<file path="config.mk">
export PLATFORM = asap7
export DESIGN_NAME = codificatore_sequenziale
export DESIGN_NICKNAME = d
export VERILOG_FILES = /design/src/rtl/codificatore_pkg.sv /design/src/rtl/codificatore_prio_enc8.sv /design/src/rtl/codificatore_sequenziale.sv
export SDC_FILE = /design/constraint.sdc
export NUM_CORES = 1
export LEC_CHECK = 0
export ABC_CLOCK_PERIOD_IN_PS = 270
export BUFFER_PORTS_ARGS = -buffer_cell BUFx3_ASAP7_75t_R
export CORE_UTILIZATION = 40
export CORNER = TC
export CTS_CLUSTER_DIAMETER = 50
export DETAILED_ROUTE_END_ITERATION = 16
export PLACE_DENSITY = 0.63
export SLEW_MARGIN = 0
export SYNTH_ARGS = -nofsm -noshare
export SYNTH_HDL_FRONTEND = slang
export SYNTH_SLANG_ARGS = --single-unit
</file>
<file path="constraint.sdc">
# times in ps, capacitances in fF
create_clock -name clk -period 270 [get_ports clk]
set_clock_uncertainty 5 [all_clocks]
set_input_delay 40.5 -clock clk [delete_from_list [all_inputs] [get_ports clk]]
set_output_delay 40.5 -clock clk [all_outputs]
set_load 2 [all_outputs]
</file>
<file path="src/rtl/codificatore_pkg.sv">
// -----------------------------------------------------------------------------
// codificatore_pkg
// Shared types and constants for the sequential priority encoder.
//   state_e   : FSM states (IDLE waits for a word, SCAN emits its beats)
//   W_REQ     : request vector width (8)
//   W_IDX     : index width (3)
//   W_CNT     : popcount width (4, holds 0..8)
//   popcount(): number of set bits in a request word
// -----------------------------------------------------------------------------
package codificatore_pkg;

    localparam int W_REQ = 8;
    localparam int W_IDX = 3;
    localparam int W_CNT = 4;

    typedef enum logic {
        IDLE = 1'b0,
        SCAN = 1'b1
    } state_e;

    function automatic logic [W_CNT-1:0] popcount(input logic [W_REQ-1:0] v);
        logic [W_CNT-1:0] n;
        n = '0;
        for (int i = 0; i < W_REQ; i++) begin
            n = n + W_CNT'(v[i]);
        end
        return n;
    endfunction

endpackage : codificatore_pkg

</file>
<file path="src/rtl/codificatore_prio_enc8.sv">
// -----------------------------------------------------------------------------
// prio_enc8
// Combinational lowest-set-bit encoder (bit 0 has the highest priority).
//   vec_i : 8-bit input vector
//   idx_o : index of the lowest set bit (0 when vec_i is all zeros)
//   any_o : 1 when at least one bit of vec_i is set
// -----------------------------------------------------------------------------
module prio_enc8
    import codificatore_pkg::*;
(
    input  logic [W_REQ-1:0] vec_i,
    output logic [W_IDX-1:0] idx_o,
    output logic             any_o
);

    // NOTE: every output gets a default before the loop so no path leaves it
    // unassigned, which would otherwise infer a latch.
    always_comb begin
        idx_o = '0;
        any_o = 1'b0;
        // Walk from the top bit down so the last hit is the lowest set bit.
        for (int i = W_REQ - 1; i >= 0; i--) begin
            if (vec_i[i]) begin
                idx_o = W_IDX'(i);
                any_o = 1'b1;
            end
        end
    end

endmodule : prio_enc8

</file>
<file path="src/rtl/codificatore_sequenziale.sv">
// -----------------------------------------------------------------------------
// codificatore_sequenziale
// Captures an 8-bit request word and emits one beat per set bit, lowest index
// first, over a valid/ready handshake. An all-zero word emits a single beat
// flagged with none=1.
//
// Ports
//   clk        : rising-edge clock
//   rst        : synchronous active-high reset
//   in_valid   : req holds a word to capture
//   in_ready   : block can accept a word (IDLE)
//   req[7:0]   : request vector, bit n set = source n active
//   out_valid  : idx/last/none hold a valid beat (SCAN)
//   out_ready  : consumer accepts the current beat
//   idx[2:0]   : index of the current active bit
//   last       : current beat is the final beat of the word
//   none       : captured word was all zeros
//   cnt[3:0]   : popcount of the captured word (only with CODIFICATORE_COUNT_EN)
//
// Configuration
//   CODIFICATORE_COUNT_EN : when defined, adds the cnt output and its register.
// -----------------------------------------------------------------------------
module codificatore_sequenziale
    import codificatore_pkg::*;
(
    input  logic             clk,
    input  logic             rst,
    input  logic             in_valid,
    output logic             in_ready,
    input  logic [W_REQ-1:0] req,
    output logic             out_valid,
    input  logic             out_ready,
    output logic [W_IDX-1:0] idx,
    output logic             last,
    output logic             none
`ifdef CODIFICATORE_COUNT_EN
    ,
    output logic [W_CNT-1:0] cnt
`endif
);

    state_e           state_q, state_d;
    logic [W_REQ-1:0] shadow_q, shadow_d;
    logic             none_q, none_d;
`ifdef CODIFICATORE_COUNT_EN
    logic [W_CNT-1:0] cnt_q, cnt_d;
`endif

    logic [W_IDX-1:0] enc_idx;
    logic             enc_any;
    logic             one_left;
    logic             scan;

    prio_enc8 u_prio_enc8 (
        .vec_i (shadow_q),
        .idx_o (enc_idx),
        .any_o (enc_any)
    );

    // Exactly one bit set: non-zero and clearing the lowest bit leaves zero.
    assign one_left = enc_any && ((shadow_q & (shadow_q - W_REQ'(1))) == '0);
    assign scan     = (state_q == SCAN);

    // Outputs depend only on registered state, so they cannot change while a
    // beat is stalled.
    assign in_ready  = ~scan;
    assign out_valid = scan;
    assign idx       = enc_idx;
    assign last      = scan && (none_q || one_left);
    assign none      = scan && none_q;
`ifdef CODIFICATORE_COUNT_EN
    assign cnt       = cnt_q;
`endif

    always_comb begin
        state_d  = state_q;
        shadow_d = shadow_q;
        none_d   = none_q;
`ifdef CODIFICATORE_COUNT_EN
        cnt_d    = cnt_q;
`endif
        case (state_q)
            IDLE: begin
                if (in_valid) begin
                    state_d  = SCAN;
                    shadow_d = req;
                    none_d   = (req == '0);
`ifdef CODIFICATORE_COUNT_EN
                    cnt_d    = popcount(req);
`endif
                end
            end
            SCAN: begin
                if (out_ready) begin
                    // Retire the bit just sent; a zero word stays zero.
                    shadow_d = shadow_q & ~(W_REQ'(1) << enc_idx);
                    if (last) begin
                        state_d = IDLE;
                        none_d  = 1'b0;
                    end
                end
            end
            default: state_d = IDLE;
        endcase
    end

    // NOTE: sequential state uses non-blocking assignments so every register
    // samples the pre-edge values, independent of statement order.
    // NOTE: the shadow register is reset along with the FSM so a reset in SCAN
    // leaves no stale bits behind to leak into idx.
    always_ff @(posedge clk) begin
        if (rst) begin
            state_q  <= IDLE;
            shadow_q <= '0;
            none_q   <= 1'b0;
`ifdef CODIFICATORE_COUNT_EN
            cnt_q    <= '0;
`endif
        end else begin
            state_q  <= state_d;
            shadow_q <= shadow_d;
            none_q   <= none_d;
`ifdef CODIFICATORE_COUNT_EN
            cnt_q    <= cnt_d;
`endif
        end
    end

endmodule : codificatore_sequenziale

</file>
=== Yosys cells after proc, flatten, opt, wreduce, memory -nomap -nowiden ===
Cells that the tools add are included.

* Shift-type cells: 1
* Bitwise gates (word level): 4
* Muxes and demuxes: 27
* Eq/ne operators: 3
* Reduce and logical (&&, ||, !) cells: 8
* Add/subtract/negate cells: 1

{| class="wikitable"
|+ Operators by type and width
! cell !! count
|-
| two-way mux 3 bit || 8
|-
| AND 8 bit || 2
|-
| zero test 8 bit || 2
|-
| two-way mux 8 bit || 2
|-
| one-hot mux 8 bit (2 select lines) || 1
|-
| two-way mux 1 bit || 14
|-
| NOT 8 bit || 1
|-
| left shift 1 x 3 -> 8 bit (first input constant) || 1
|-
| subtractor 8 x 1 -> 8 bit (second input constant) || 1
|-
| != test 2 bit (second input constant) || 3
|-
| one-hot mux 1 bit (2 select lines) || 2
|-
| logical AND 1 bit || 3
|-
| AND reduction 3 bit || 1
|-
| AND reduction 2 bit || 1
|-
| logical OR 1 bit || 1
|-
| NOT 1 bit || 1
|}

* Output and inout port bits: 7
* Logic and storage cells: 47
* Register bits: 10

=== Depth between registers and ports, before layout ===
Gate-level depths: netlist of run 1.

* Word-level depth: 14
* Mapped depth: 7

=== Hierarchy ===
A second synthesis of run 1 with hierarchy kept.

* Cells, all modules: 102
* Area total of the unflattened synthesis: 11.110 um^2

{| class="wikitable"
|+ Modules (own cells, without submodules)
! module !! instances !! area each (um^2) !! cells each
|-
| codificatore_sequenziale || 1 || 9.681 || 85
|-
| prio_enc8 || 1 || 1.429 || 17
|}

=== Least setup slack after synthesis of run 1 ===
OpenSTA, ideal clock, no wires.

* Kind: register to output
* From: register shadow_q[0]
* To: output port last
* Path buffers: 1
* Stages on the path, launching flop included: 6
* Required time: 224.5 ps
* Data arrival time: 221.6 ps
* Path slack: 2.9 ps
* Cell sequence: DFFHQNx1 > AND4x2 > OA21x2 > OA21x2 > AO32x1 > BUFx6f

* Cells in the longest elaborated chain, start to end: 6

{| class="wikitable"
|+ Ends and longest elaborated chain
! item !! line !! source
|-
| start: declaration || codificatore_sequenziale.sv:43 || <nowiki>logic [W_REQ-1:0] shadow_q, shadow_d;</nowiki>
|-
| start signal: assignment || codificatore_sequenziale.sv:121 || <nowiki>shadow_q <= shadow_d;</nowiki>
|-
| subtractor 8 x 1 -> 8 bit || codificatore_sequenziale.sv:61 || <nowiki>assign one_left = enc_any && ((shadow_q & (shadow_q - W_REQ'(1))) == '0);</nowiki>
|-
| AND 8 bit || codificatore_sequenziale.sv:61 ||
|-
| zero test 8 bit || codificatore_sequenziale.sv:61 ||
|-
| logical AND 1 bit (*) || codificatore_sequenziale.sv:61 ||
|-
| logical OR 1 bit (*) || codificatore_sequenziale.sv:69 || <nowiki>assign last = scan && (none_q || one_left);</nowiki>
|-
| logical AND 1 bit (*) || codificatore_sequenziale.sv:69 ||
|-
| end: declaration || codificatore_sequenziale.sv:34 || <nowiki>output logic last,</nowiki>
|}

Mark *: on every way between the ends. The rest lies on a longest branch, timed or not.

=== Worst setup path after layout of run 1 ===
Same ends and word-level chain as after synthesis.

==> metrics, run 1 <==
num ports 19; total vias in the final route 983; Final GP Congestion around 0.5; Final Hold Viols 0; TritonCTS clock tree done; CP arrival 257 ps; worst path buffer plus inverter count 1; number of violations reported at the end of detailed-routing iteration 0 14; pin count of the biggest net entering global routing 10; final setup TNS -32.1 ps; clock group share of total power a little over a fifth; minimum hold slack 8.48 ps; Finish-stage setup viols 1; count of port buffers added during placement 18; cell repeated most along the worst path OA21x2_ASAP7_75t_R; final routed wirelength across all metal layers 239 um; total chip power 0.000158 W; combinational power share about 45%; Pre-antenna DRT Iters 2; flip-flop and latch count after synthesis 10; max-cap viol count 0; result of the run finished with violations; Pleak 14.1 nW; first-pass GRT wire length ~400 um; Final min period around 300 ps; post-DP HPWL 192 um; FMAX 3310 MHz; syn nets 103; Sw Pwr 0.0000509 W; Layout Area Growth over Synthesis 38.3%; endpoint kind of the worst setup timing path output port; Yosys top cell area share 26.8%; number of buffers added by the clock tree synthesis step 3; crit path cell chain AND4x2 > OA21x2 > OA21x2 > AO32x1 > BUFx3; transition time at the pin with the least slew margin 87.7 ps; via count of the first global-routing pass between 900 and 1k; startpoint class of the critical path register; most frequent cells in the layout 34 x BUFx3_ASAP7_75t_R, 12 x AO21x1_ASAP7_75t_R, 10 x DFFHQNx1_ASAP7_75t_R, 8 x INVx1_ASAP7_75t_R; Avg Cell Area, Syn roughly 0.12 sq um; Max stage delay cell, worst path DFFHQNx1_ASAP7_75t_R; switching part of the total power 32.3%; core box area 26.6 sq um; sequential group share of total power 32.8%; average vias per placed instance about 6.0; core utilization of the finished layout 56.6%; overall die width slightly above 7 um; number of nets at the end of the flow approximately 140; worst voltage drop across the vdd grid between 4 and 5 mV; count of inserted antenna diode cells 0; Clock H-tree levels 1; min setup slack post-route -32.1 ps; root buffer cell BUFx2_ASAP7_75t_R; initial cell density of the core 40.9%; overflow left after global routing 0; vertical die dimension 7.21 um; largest stage delay on the critical path 68 ps; Main synth FF type DFFHQNx1_ASAP7_75t_R; worst hold path type in2reg; Synth Cell Area 10.9 sq um; largest driver fanout on the critical path 6; Detail Route Antenna Nets 0; die area 52.0 sq um; Syn Inst Count 91; Yosys warnings 1; share of the cycle needed by the critical path after routing 112%; internal power summed over all cells 0.000107 W; violations in the final reports setup timing; drc violations 0; clock network latency to the later pin of the worst-skew pair approximately 41 ps; most common cell after layout, fill and taps aside BUFx3_ASAP7_75t_R; clock tree buffer depth 2; areal power density over the cells between 10000 and 15000 nW/um^2; Sink Count 10; Site Rows 19; largest cells by area after synthesis DFFHQNx1_ASAP7_75t_R 27%, AO21x1_ASAP7_75t_R 9.7%, OA21x2_ASAP7_75t_R 6.6%; Slew Limit Headroom 72.6%; cell type group with the largest total delay on the critical path compound AO/OA/AOI/OAI gates; post-synthesis async set-or-reset flop share 0%; CTS Hold Bufs 0; Clock Pin Slew Worst Setup and Hold Paths between 20 and 25 ps; type of the worst setup path reg2out; library cells used by synthesis 23; data required time of the worst path 225 ps; routed len/inst 1.46 um; number of max-slew violations in the final report 0; overall track demand over capacity in global routing just over 6%; setup repair after global routing missed its margin true; share of post-route cells with drive strength above 1 49.2%; top cell type by total area after synthesis DFFHQNx1_ASAP7_75t_R; sequential area share after synthesis 26.8%
-- power by group through the flow --
stage / Combinational (W) / Sequential (W) / Clock, W
3_5_place_dp: 0.0000632 / 0.0000534 / 0
5_1_grt: 0.0000741 / 0.0000520 / 0.0000366
6_report: 0.0000714 / 0.0000517 / 0.0000344
3_3_place_gp: 0.0000631 / 0.0000534 / 0
2_1_floorplan: 0.0000446 / 0.0000533 / 0
4_1_cts: 0.0000669 / 0.0000517 / 0.0000348
-- cells in the mapped netlist, types with 4 or more instances --
library cell,number
AO21x1_ASAP7_75t_R,12
DFFHQNx1_ASAP7_75t_R,10
INVx1_ASAP7_75t_R,8
AND2x2_ASAP7_75t_R,7
NAND2x1_ASAP7_75t_R,7
OA21x2_ASAP7_75t_R,7
NOR2x1_ASAP7_75t_R,5
AO32x1_ASAP7_75t_R,4
AOI21x1_ASAP7_75t_R,4
BUFx4f_ASAP7_75t_R,4
OA211x2_ASAP7_75t_R,4
-- per-layer routing --
layer | global-route usage, % | vias up | routed length [um]
M7 | 0 | - | 0
M6 | 0 | 0 | 0
M5 | 2.01 | 0 | 7
M4 | 3.11 | 12 | 27
M3 | 12.4 | 61 | 114
M2 | 12.3 | 514 | 89
M1 | - | 396 | -
-- cell families after synthesis --
kind of cell	after synthesis	synth area share, %
flops	10	26.8
buf+inv	15	10.9
compound gates	38	39.0
simple gates	28	23.3
-- area by class of cell --
cell class              instances  area, sq um
fillers                       140         11.5
multi-input cells              66         6.78
repair buffers                 37         3.41
flip-flops and latches         10         2.92
well taps                      38         1.11
inverters                       9        0.496
clock buffers                   4        0.335
-- worst paths after layout --
kind	from	endpoint	cells past startpoint	slack, ps
max	shadow_q[0]$_SDFFE_PP0P_	last	5	-32
min	rst	shadow_q[6]$_SDFFE_PP0P_	2	8
max reg2reg	out_valid$_SDFF_PP0_	shadow_q[5]$_SDFFE_PP0P_	5	13
min reg2reg	shadow_q[3]$_SDFFE_PP0P_	shadow_q[3]$_SDFFE_PP0P_	3	83
-- registers in the layout, indices dropped and copies added, names as in the netlist --
| signal | count |
|---|---|
| shadow_q | 8 |
| out_valid | 1 |
| none_q | 1 |
-- per-stage QoR --
step,worst slack [ps],cell area [sq um],cells
final,-32.1,15.0,164
after global placement,11.4,14.0,153
after floorplan,2.91,10.9,91
after detailed placement,7.55,14.0,153
after CTS,-33.5,14.6,160
after global routing,-40.5,15.0,164
-- repair_timing --
| item | in CTS | in global routing |
|---|---|---|
| setup buffers | 3 | 4 |
| endpoints found under the setup margin | 1 | 2 |
| pin swaps | 3 | 5 |
| gates resized for setup | 0 | 2 |
Note: power is estimated with default switching activity, not from simulation.
==> inputs of run 2 (changes only) <==
--- a/config.mk
+++ b/config.mk
@@ -7,11 +7,13 @@
 export LEC_CHECK = 0
 export ABC_CLOCK_PERIOD_IN_PS = 270
 export BUFFER_PORTS_ARGS = -buffer_cell BUFx3_ASAP7_75t_R
+export CAP_MARGIN = 20
 export CORE_UTILIZATION = 40
 export CORNER = TC
 export CTS_CLUSTER_DIAMETER = 50
 export DETAILED_ROUTE_END_ITERATION = 16
-export PLACE_DENSITY = 0.63
+export MAX_ROUTING_LAYER = M5
+export PLACE_DENSITY = 0.73
 export SLEW_MARGIN = 0
 export SYNTH_ARGS = -nofsm -noshare
 export SYNTH_HDL_FRONTEND = slang
==> metrics, run 2 (synthesis gave the netlist of run 1 again) <==
average vias per placed instance 5.88 (was 5.99); share of the cycle needed by the critical path after routing 113% (was 112%); Detail Route Antenna Nets 0 (unchanged); setup repair after global routing missed its margin true (unchanged); flip-flop and latch area 2.92 sq um (unchanged); Clock H-tree levels 1 (unchanged); routed len/inst 1.46 um (about the same); most common cell after layout, fill and taps aside BUFx3_ASAP7_75t_R (unchanged); transition time at the pin with the least slew margin 85.9 ps (was 87.7 ps); Clock Pin Slew Worst Setup and Hold Paths 22 ps (was 21 ps); Filler Cell Count 148 (was 140); number of nets at the end of the flow 133 (was 139); clock network latency to the later pin of the worst-skew pair 40 ps (was 41 ps); Reg-to-Reg End shadow_q[5]$_SDFFE_PP0P_ (unchanged); minimum hold slack 7.92 ps (was 8.48 ps); num ports 19 (unchanged); CP arrival 259 ps (was 257 ps); final routed wirelength across all metal layers 231 um (was 239 um); pin count of the biggest net entering global routing 10 (unchanged); share of post-route cells with drive strength above 1 46.7% (was 49.2%); clock tree buffer depth 2 (unchanged); number of buffers added by the clock tree synthesis step 3 (unchanged); first-pass GRT wire length 388 um (was 398 um); total chip power 0.000152 W (was 0.000158 W); data required time of the worst path 225 ps (about the same); Site Rows 19 (unchanged); Hold Crit Depth 2 (unchanged); Final GP Congestion 0.563 (was 0.504); startpoint class of the critical path register (unchanged); total area of multi-input combinational cells 6.78 sq um (unchanged); root buffer cell BUFx2_ASAP7_75t_R (unchanged); initial cell density of the core 40.9% (unchanged); drc violations 0 (unchanged); Area after DPL 13.9 sq um (was 14.0 sq um); number of violations reported at the end of detailed-routing iteration 0 25 (was 14); result of the run finished with violations (unchanged); final instance area 14.5 sq um (was 15.0 sq um); Post-Place Cells 151 (was 153); Slew Limit Headroom 73.1% (was 72.6%); beginning of the worst register-to-register path out_valid$_SDFF_PP0_ (unchanged); flip-flop count of the largest register, all copies and words added 8 (unchanged); most frequent cells in the layout 28 x BUFx3_ASAP7_75t_R, 12 x AO21x1_ASAP7_75t_R, 10 x DFFHQNx1_ASAP7_75t_R, 8 x INVx1_ASAP7_75t_R (was 34 x BUFx3_ASAP7_75t_R, 12 x AO21x1_ASAP7_75t_R, 10 x DFFHQNx1_ASAP7_75t_R, 8 x INVx1_ASAP7_75t_R); filler-free cell count of the finished design 158 (was 164); count of port buffers added during placement 18 (unchanged); vertical die dimension 7.21 um (unchanged); min setup slack post-route -34.4 ps (was -32.1 ps); overall die width 7.21 um (unchanged); overall track demand over capacity in global routing 7.62% (was 6.10%); worst hold path type in2reg (unchanged); largest driver fanout on the critical path 6 (unchanged); number of cell instances on the worst register-to-register path 5 (unchanged); Pleak 13.2 nW (was 14.1 nW); R2R setup slack 13 ps (about the same); number of max-slew violations in the final report 0 (unchanged); via count of the first global-routing pass 904 (was 920); Pre-antenna DRT Iters 3 (was 2); type of the worst setup path reg2out (unchanged); FMAX 3290 MHz (was 3310 MHz); total vias in the final route 929 (was 983); die area 52.0 sq um (unchanged); Final min period 304 ps (was 302 ps); Sink Count 10 (unchanged); worst voltage drop across the vdd grid 4.02 mV (was 4.55 mV); Finish-stage setup viols 1 (unchanged); Layout Area Growth over Synthesis 33.5% (was 38.3%); count of inserted antenna diode cells 0 (unchanged); Final Hold Viols 0 (unchanged); areal power density over the cells 10500 nW/um^2 (about the same); violations in the final reports setup timing (unchanged); largest reg by FF count shadow_q (unchanged); worst hold start rst (unchanged); TritonCTS clock tree done (unchanged); endpoint kind of the worst setup timing path output port (unchanged); post-DP HPWL 192 um (about the same); max-cap viol count 0 (unchanged); pre-CTS WS 8.23 ps (was 7.55 ps); hold worst-path end shadow_q[6]$_SDFFE_PP0P_ (unchanged); core box area 26.6 sq um (unchanged); overflow left after global routing 0 (unchanged)
run 2: how the worst max path moves through the flow:
stage,startpoint,endpoint,slack (ps)
final,shadow_q[0]$_SDFFE_PP0P_,last,-34
after global routing,shadow_q[0]$_SDFFE_PP0P_,last,-42
after CTS,shadow_q[0]$_SDFFE_PP0P_,last,-35
after detailed placement,shadow_q[0]$_SDFFE_PP0P_,last,8
after global placement,shadow_q[1]$_SDFFE_PP0P_,last,12
after floorplan,shadow_q[0]$_SDFFE_PP0P_,last,3
run 2: where the power goes:
part	leakage, nW	switching [W]	total (W)	internal, W
clock network	0.341	0.0000161	0.0000342	0.0000181
logic	10.7	0.0000293	0.0000661	0.0000368
registers	2.24	0.00000411	0.0000521	0.0000480
run 2: layer usage:
layer	share of wire, %	global-route usage, %	vias up	wire length (um)
M1	-	-	384	-
M3	48	11.8	57	112
M5	2.2	1.84	0	5
M7	0	-	-	0
M6	0	-	0	0
M4	9.1	1.80	6	21
M2	39	13.0	482	91
run 2: critical path, stage by stage, from the launching register on:
cell                  delay (ps)
DFFHQNx1_ASAP7_75t_R          67
AO21x1_ASAP7_75t_R            34
OA211x2_ASAP7_75t_R           37
OA21x2_ASAP7_75t_R            21
AO32x1_ASAP7_75t_R            36
BUFx3_ASAP7_75t_R             22
run 2: per-stage QoR:
stage               TNS (ps)  util (%)
finish                 -34.4      54.6
global route           -44.1      54.6
CTS                    -34.9      54.3
detailed placement         0      52.4
global placement           0      52.4
floorplan                  0         -
run 2: final cells by class:
| type | count | area share [%] |
|---|---|---|
| tap | 38 | 7.63 |
| inverter | 9 | 3.41 |
| sequential | 10 | 20.1 |
| multi-input combinational | 66 | 46.7 |
| timing repair buffer | 31 | 19.9 |
| clock buffer | 4 | 2.31 |
run 2: repair_timing:
item | 4_1_cts | 5_1_grt
hold buffers | 0 | 0
setup endpoints to repair | 1 | 2
setup buffers | 2 | 1
gates resized for setup | 0 | 0
pin swaps | 3 | 3
==> inputs of run 3 (changes only) <==
--- a/config.mk
+++ b/config.mk
@@ -12,6 +12,7 @@
 export CORNER = TC
 export CTS_CLUSTER_DIAMETER = 50
 export DETAILED_ROUTE_END_ITERATION = 16
+export GPL_TIMING_DRIVEN = 0
 export MAX_ROUTING_LAYER = M5
 export PLACE_DENSITY = 0.73
 export SLEW_MARGIN = 0
==> metrics, run 3 (synthesis gave the netlist of run 1 again) <==
overall track demand over capacity in global routing 8.23% (was 7.62%); Clock H-tree levels 1 (unchanged); die area 52.0 sq um (unchanged); number of nets at the end of the flow 144 (was 133); data required time of the worst path 225 ps (about the same); Finish-stage setup viols 2 (was 1); via count of the first global-routing pass 982 (was 904); Pre-antenna DRT Iters 2 (was 3); Final Hold Viols 0 (unchanged); largest driver fanout on the critical path 4 (was 6); worst voltage drop across the vdd grid 4.41 mV (was 4.02 mV); setup repair after global routing missed its margin true (unchanged); post-DP HPWL 181 um (was 192 um); Max stage delay cell, worst path DFFHQNx2_ASAP7_75t_R (was DFFHQNx1_ASAP7_75t_R); Area after DPL 13.6 sq um (was 13.9 sq um); transition time at the pin with the least slew margin 59.7 ps (was 85.9 ps); number of cell instances on the worst register-to-register path 6 (was 5); worst hold path type in2reg (unchanged); pin count of the biggest net entering global routing 10 (unchanged); most common cell after layout, fill and taps aside BUFx3_ASAP7_75t_R (unchanged); filler-free cell count of the finished design 168 (was 158); violations in the final reports setup timing (unchanged); endpoint kind of the worst setup timing path output port (unchanged); Slew Limit Headroom 81.3% (was 73.1%); initial cell density of the core 40.9% (unchanged); total vias in the final route 990 (was 929); total area of multi-input combinational cells 6.84 sq um (was 6.78 sq um); type of the worst setup path reg2out (unchanged); first-pass GRT wire length 415 um (was 388 um); vertical die dimension 7.21 um (unchanged); final instance area 15.6 sq um (was 14.5 sq um); clock network latency to the later pin of the worst-skew pair 39 ps (was 40 ps); number of buffers added by the clock tree synthesis step 3 (unchanged); overflow left after global routing 0 (unchanged); Sink Count 10 (unchanged); beginning of the worst register-to-register path out_valid$_SDFF_PP0_ (unchanged); drc violations 0 (unchanged); CTS Hold Bufs 0 (unchanged); crit path cell chain AO21x1 > OA211x2 > OA21x2 > AO32x1 > BUFx3 (unchanged); largest reg by FF count shadow_q (unchanged); core utilization of the finished layout 58.6% (was 54.6%); min setup slack post-route -31.2 ps (was -34.4 ps); worst path buffer plus inverter count 1 (unchanged); Site Rows 19 (unchanged); Layout Area Growth over Synthesis 43.3% (was 33.5%); Post-Place Cells 147 (was 151); count of port buffers added during placement 18 (unchanged); FMAX 3320 MHz (was 3290 MHz); Detail Route Antenna Nets 0 (unchanged); number of max-slew violations in the final report 0 (unchanged); result of the run finished with violations (unchanged); flip-flop and latch area 2.93 sq um (was 2.92 sq um); max-cap viol count 0 (unchanged); TritonCTS clock tree done (unchanged); count of inserted antenna diode cells 0 (unchanged); num ports 19 (unchanged); flip-flop count of the largest register, all copies and words added 8 (unchanged); cell type group with the largest total delay on the critical path compound AO/OA/AOI/OAI gates (unchanged); number of logic stages on the critical path including buffering 5 (unchanged); final routed wirelength across all metal layers 251 um (was 231 um); Final min period 301 ps (was 304 ps); worst hold start rst (unchanged); CP arrival 256 ps (was 259 ps); Pleak 15.5 nW (was 13.2 nW); largest stage delay on the critical path 68 ps (was 67 ps); clock tree buffer depth 2 (unchanged); most frequent cells in the layout 35 x BUFx3_ASAP7_75t_R, 12 x AO21x1_ASAP7_75t_R, 9 x DFFHQNx1_ASAP7_75t_R (was 28 x BUFx3_ASAP7_75t_R, 12 x AO21x1_ASAP7_75t_R, 10 x DFFHQNx1_ASAP7_75t_R, 8 x INVx1_ASAP7_75t_R); root buffer cell BUFx2_ASAP7_75t_R (unchanged); share of the cycle needed by the critical path after routing 112% (was 113%); final setup TNS -38.6 ps (was -34.4 ps); minimum hold slack 8.80 ps (was 7.92 ps); launching instance or port of the critical path shadow_q[0]$_SDFFE_PP0P_ (unchanged); number of violations reported at the end of detailed-routing iteration 0 25 (unchanged); routed len/inst 1.49 um (was 1.46 um); Clock Pin Slew Worst Setup and Hold Paths 20 ps (was 22 ps); share of post-route cells with drive strength above 1 52.3% (was 46.7%); average vias per placed instance 5.89 (was 5.88); areal power density over the cells 9670 nW/um^2 (was 10500 nW/um^2); overall die width 7.21 um (unchanged); Filler Cell Count 154 (was 148); Hold Crit Depth 2 (unchanged); core box area 26.6 sq um (unchanged); startpoint class of the critical path register (unchanged); Final GP Congestion 0.556 (was 0.563)
run 3: cell count changes in the layout (fill, tap and decap cells not counted):
| cell | previous run | this run |
|---|---|---|
| BUFx3_ASAP7_75t_R | 28 | 35 |
| BUFx6f_ASAP7_75t_R | 3 | 5 |
| AND2x2_ASAP7_75t_R | 7 | 6 |
| AND2x4_ASAP7_75t_R | 0 | 1 |
| BUFx2_ASAP7_75t_R | 3 | 4 |
| DFFHQNx1_ASAP7_75t_R | 10 | 9 |
| DFFHQNx2_ASAP7_75t_R | 0 | 1 |
| INVx1_ASAP7_75t_R | 8 | 7 |
| INVx2_ASAP7_75t_R | 0 | 1 |
run 3: worst register-to-register path: stages, from the launching register on:
cell,delay [ps]
DFFHQNx1_ASAP7_75t_R,58
BUFx4f_ASAP7_75t_R,33
AND2x4_ASAP7_75t_R,31
AO21x1_ASAP7_75t_R,24
BUFx2_ASAP7_75t_R,33
OA211x2_ASAP7_75t_R,45
OA21x2_ASAP7_75t_R,25
run 3: per-stage QoR:
step	power [W]	worst slack, ps
detailed placement	0.000114	-25.5
finish	0.000151	-31.2
global placement	0.000113	-23.6
CTS	0.000148	-29.5
floorplan	0.0000978	2.91
global route	0.000155	-38.4
run 3: layer usage:
| layer | track usage [%] | vias to the layer above | part of all wire, % | wire, um |
|---|---|---|---|---|
| M7 | - | - | 0 | 0 |
| M6 | - | 0 | 0 | 0 |
| M5 | 1.34 | 0 | 2.0 | 5 |
| M4 | 1.89 | 6 | 6.0 | 15 |
| M3 | 12.6 | 48 | 48 | 120 |
| M2 | 14.8 | 531 | 43 | 109 |
| M1 | - | 405 | - | - |
run 3: path summary, 6_finish.rpt:
path | end | slack (ps)
setup / recovery | last | -31
setup reg to reg | shadow_q[5]$_SDFFE_PP0P_ | 14
hold / removal | shadow_q[0]$_SDFFE_PP0P_ | 9
hold reg to reg | shadow_q[3]$_SDFFE_PP0P_ | 81
run 3: cell type report:
class                      count  area share [%]
buffer                         5            4.02
clock buffer                   3            1.40
inverter                       9            3.27
multi-input combinational     66            43.9
sequential                    10            18.8
tap                           38            7.11
timing repair buffer          37            21.5
run 3: power breakdown:
group / switching [W] / leakage [nW] / total [W] / internal [W]
Clock: 0.0000144 / 0.205 / 0.0000259 / 0.0000115
Sequential: 0.00000275 / 2.29 / 0.0000509 / 0.0000481
Combinational: 0.0000326 / 13.0 / 0.0000740 / 0.0000414
run 3: repair_timing:
item                                   in CTS  in global routing
setup endpoints to repair                   1                  3
gates resized for setup                     5                  3
pin swaps                                   5                  5
endpoints found under the hold margin       0                  0
cloned                                      0                  0
setup buffers                              18                  1
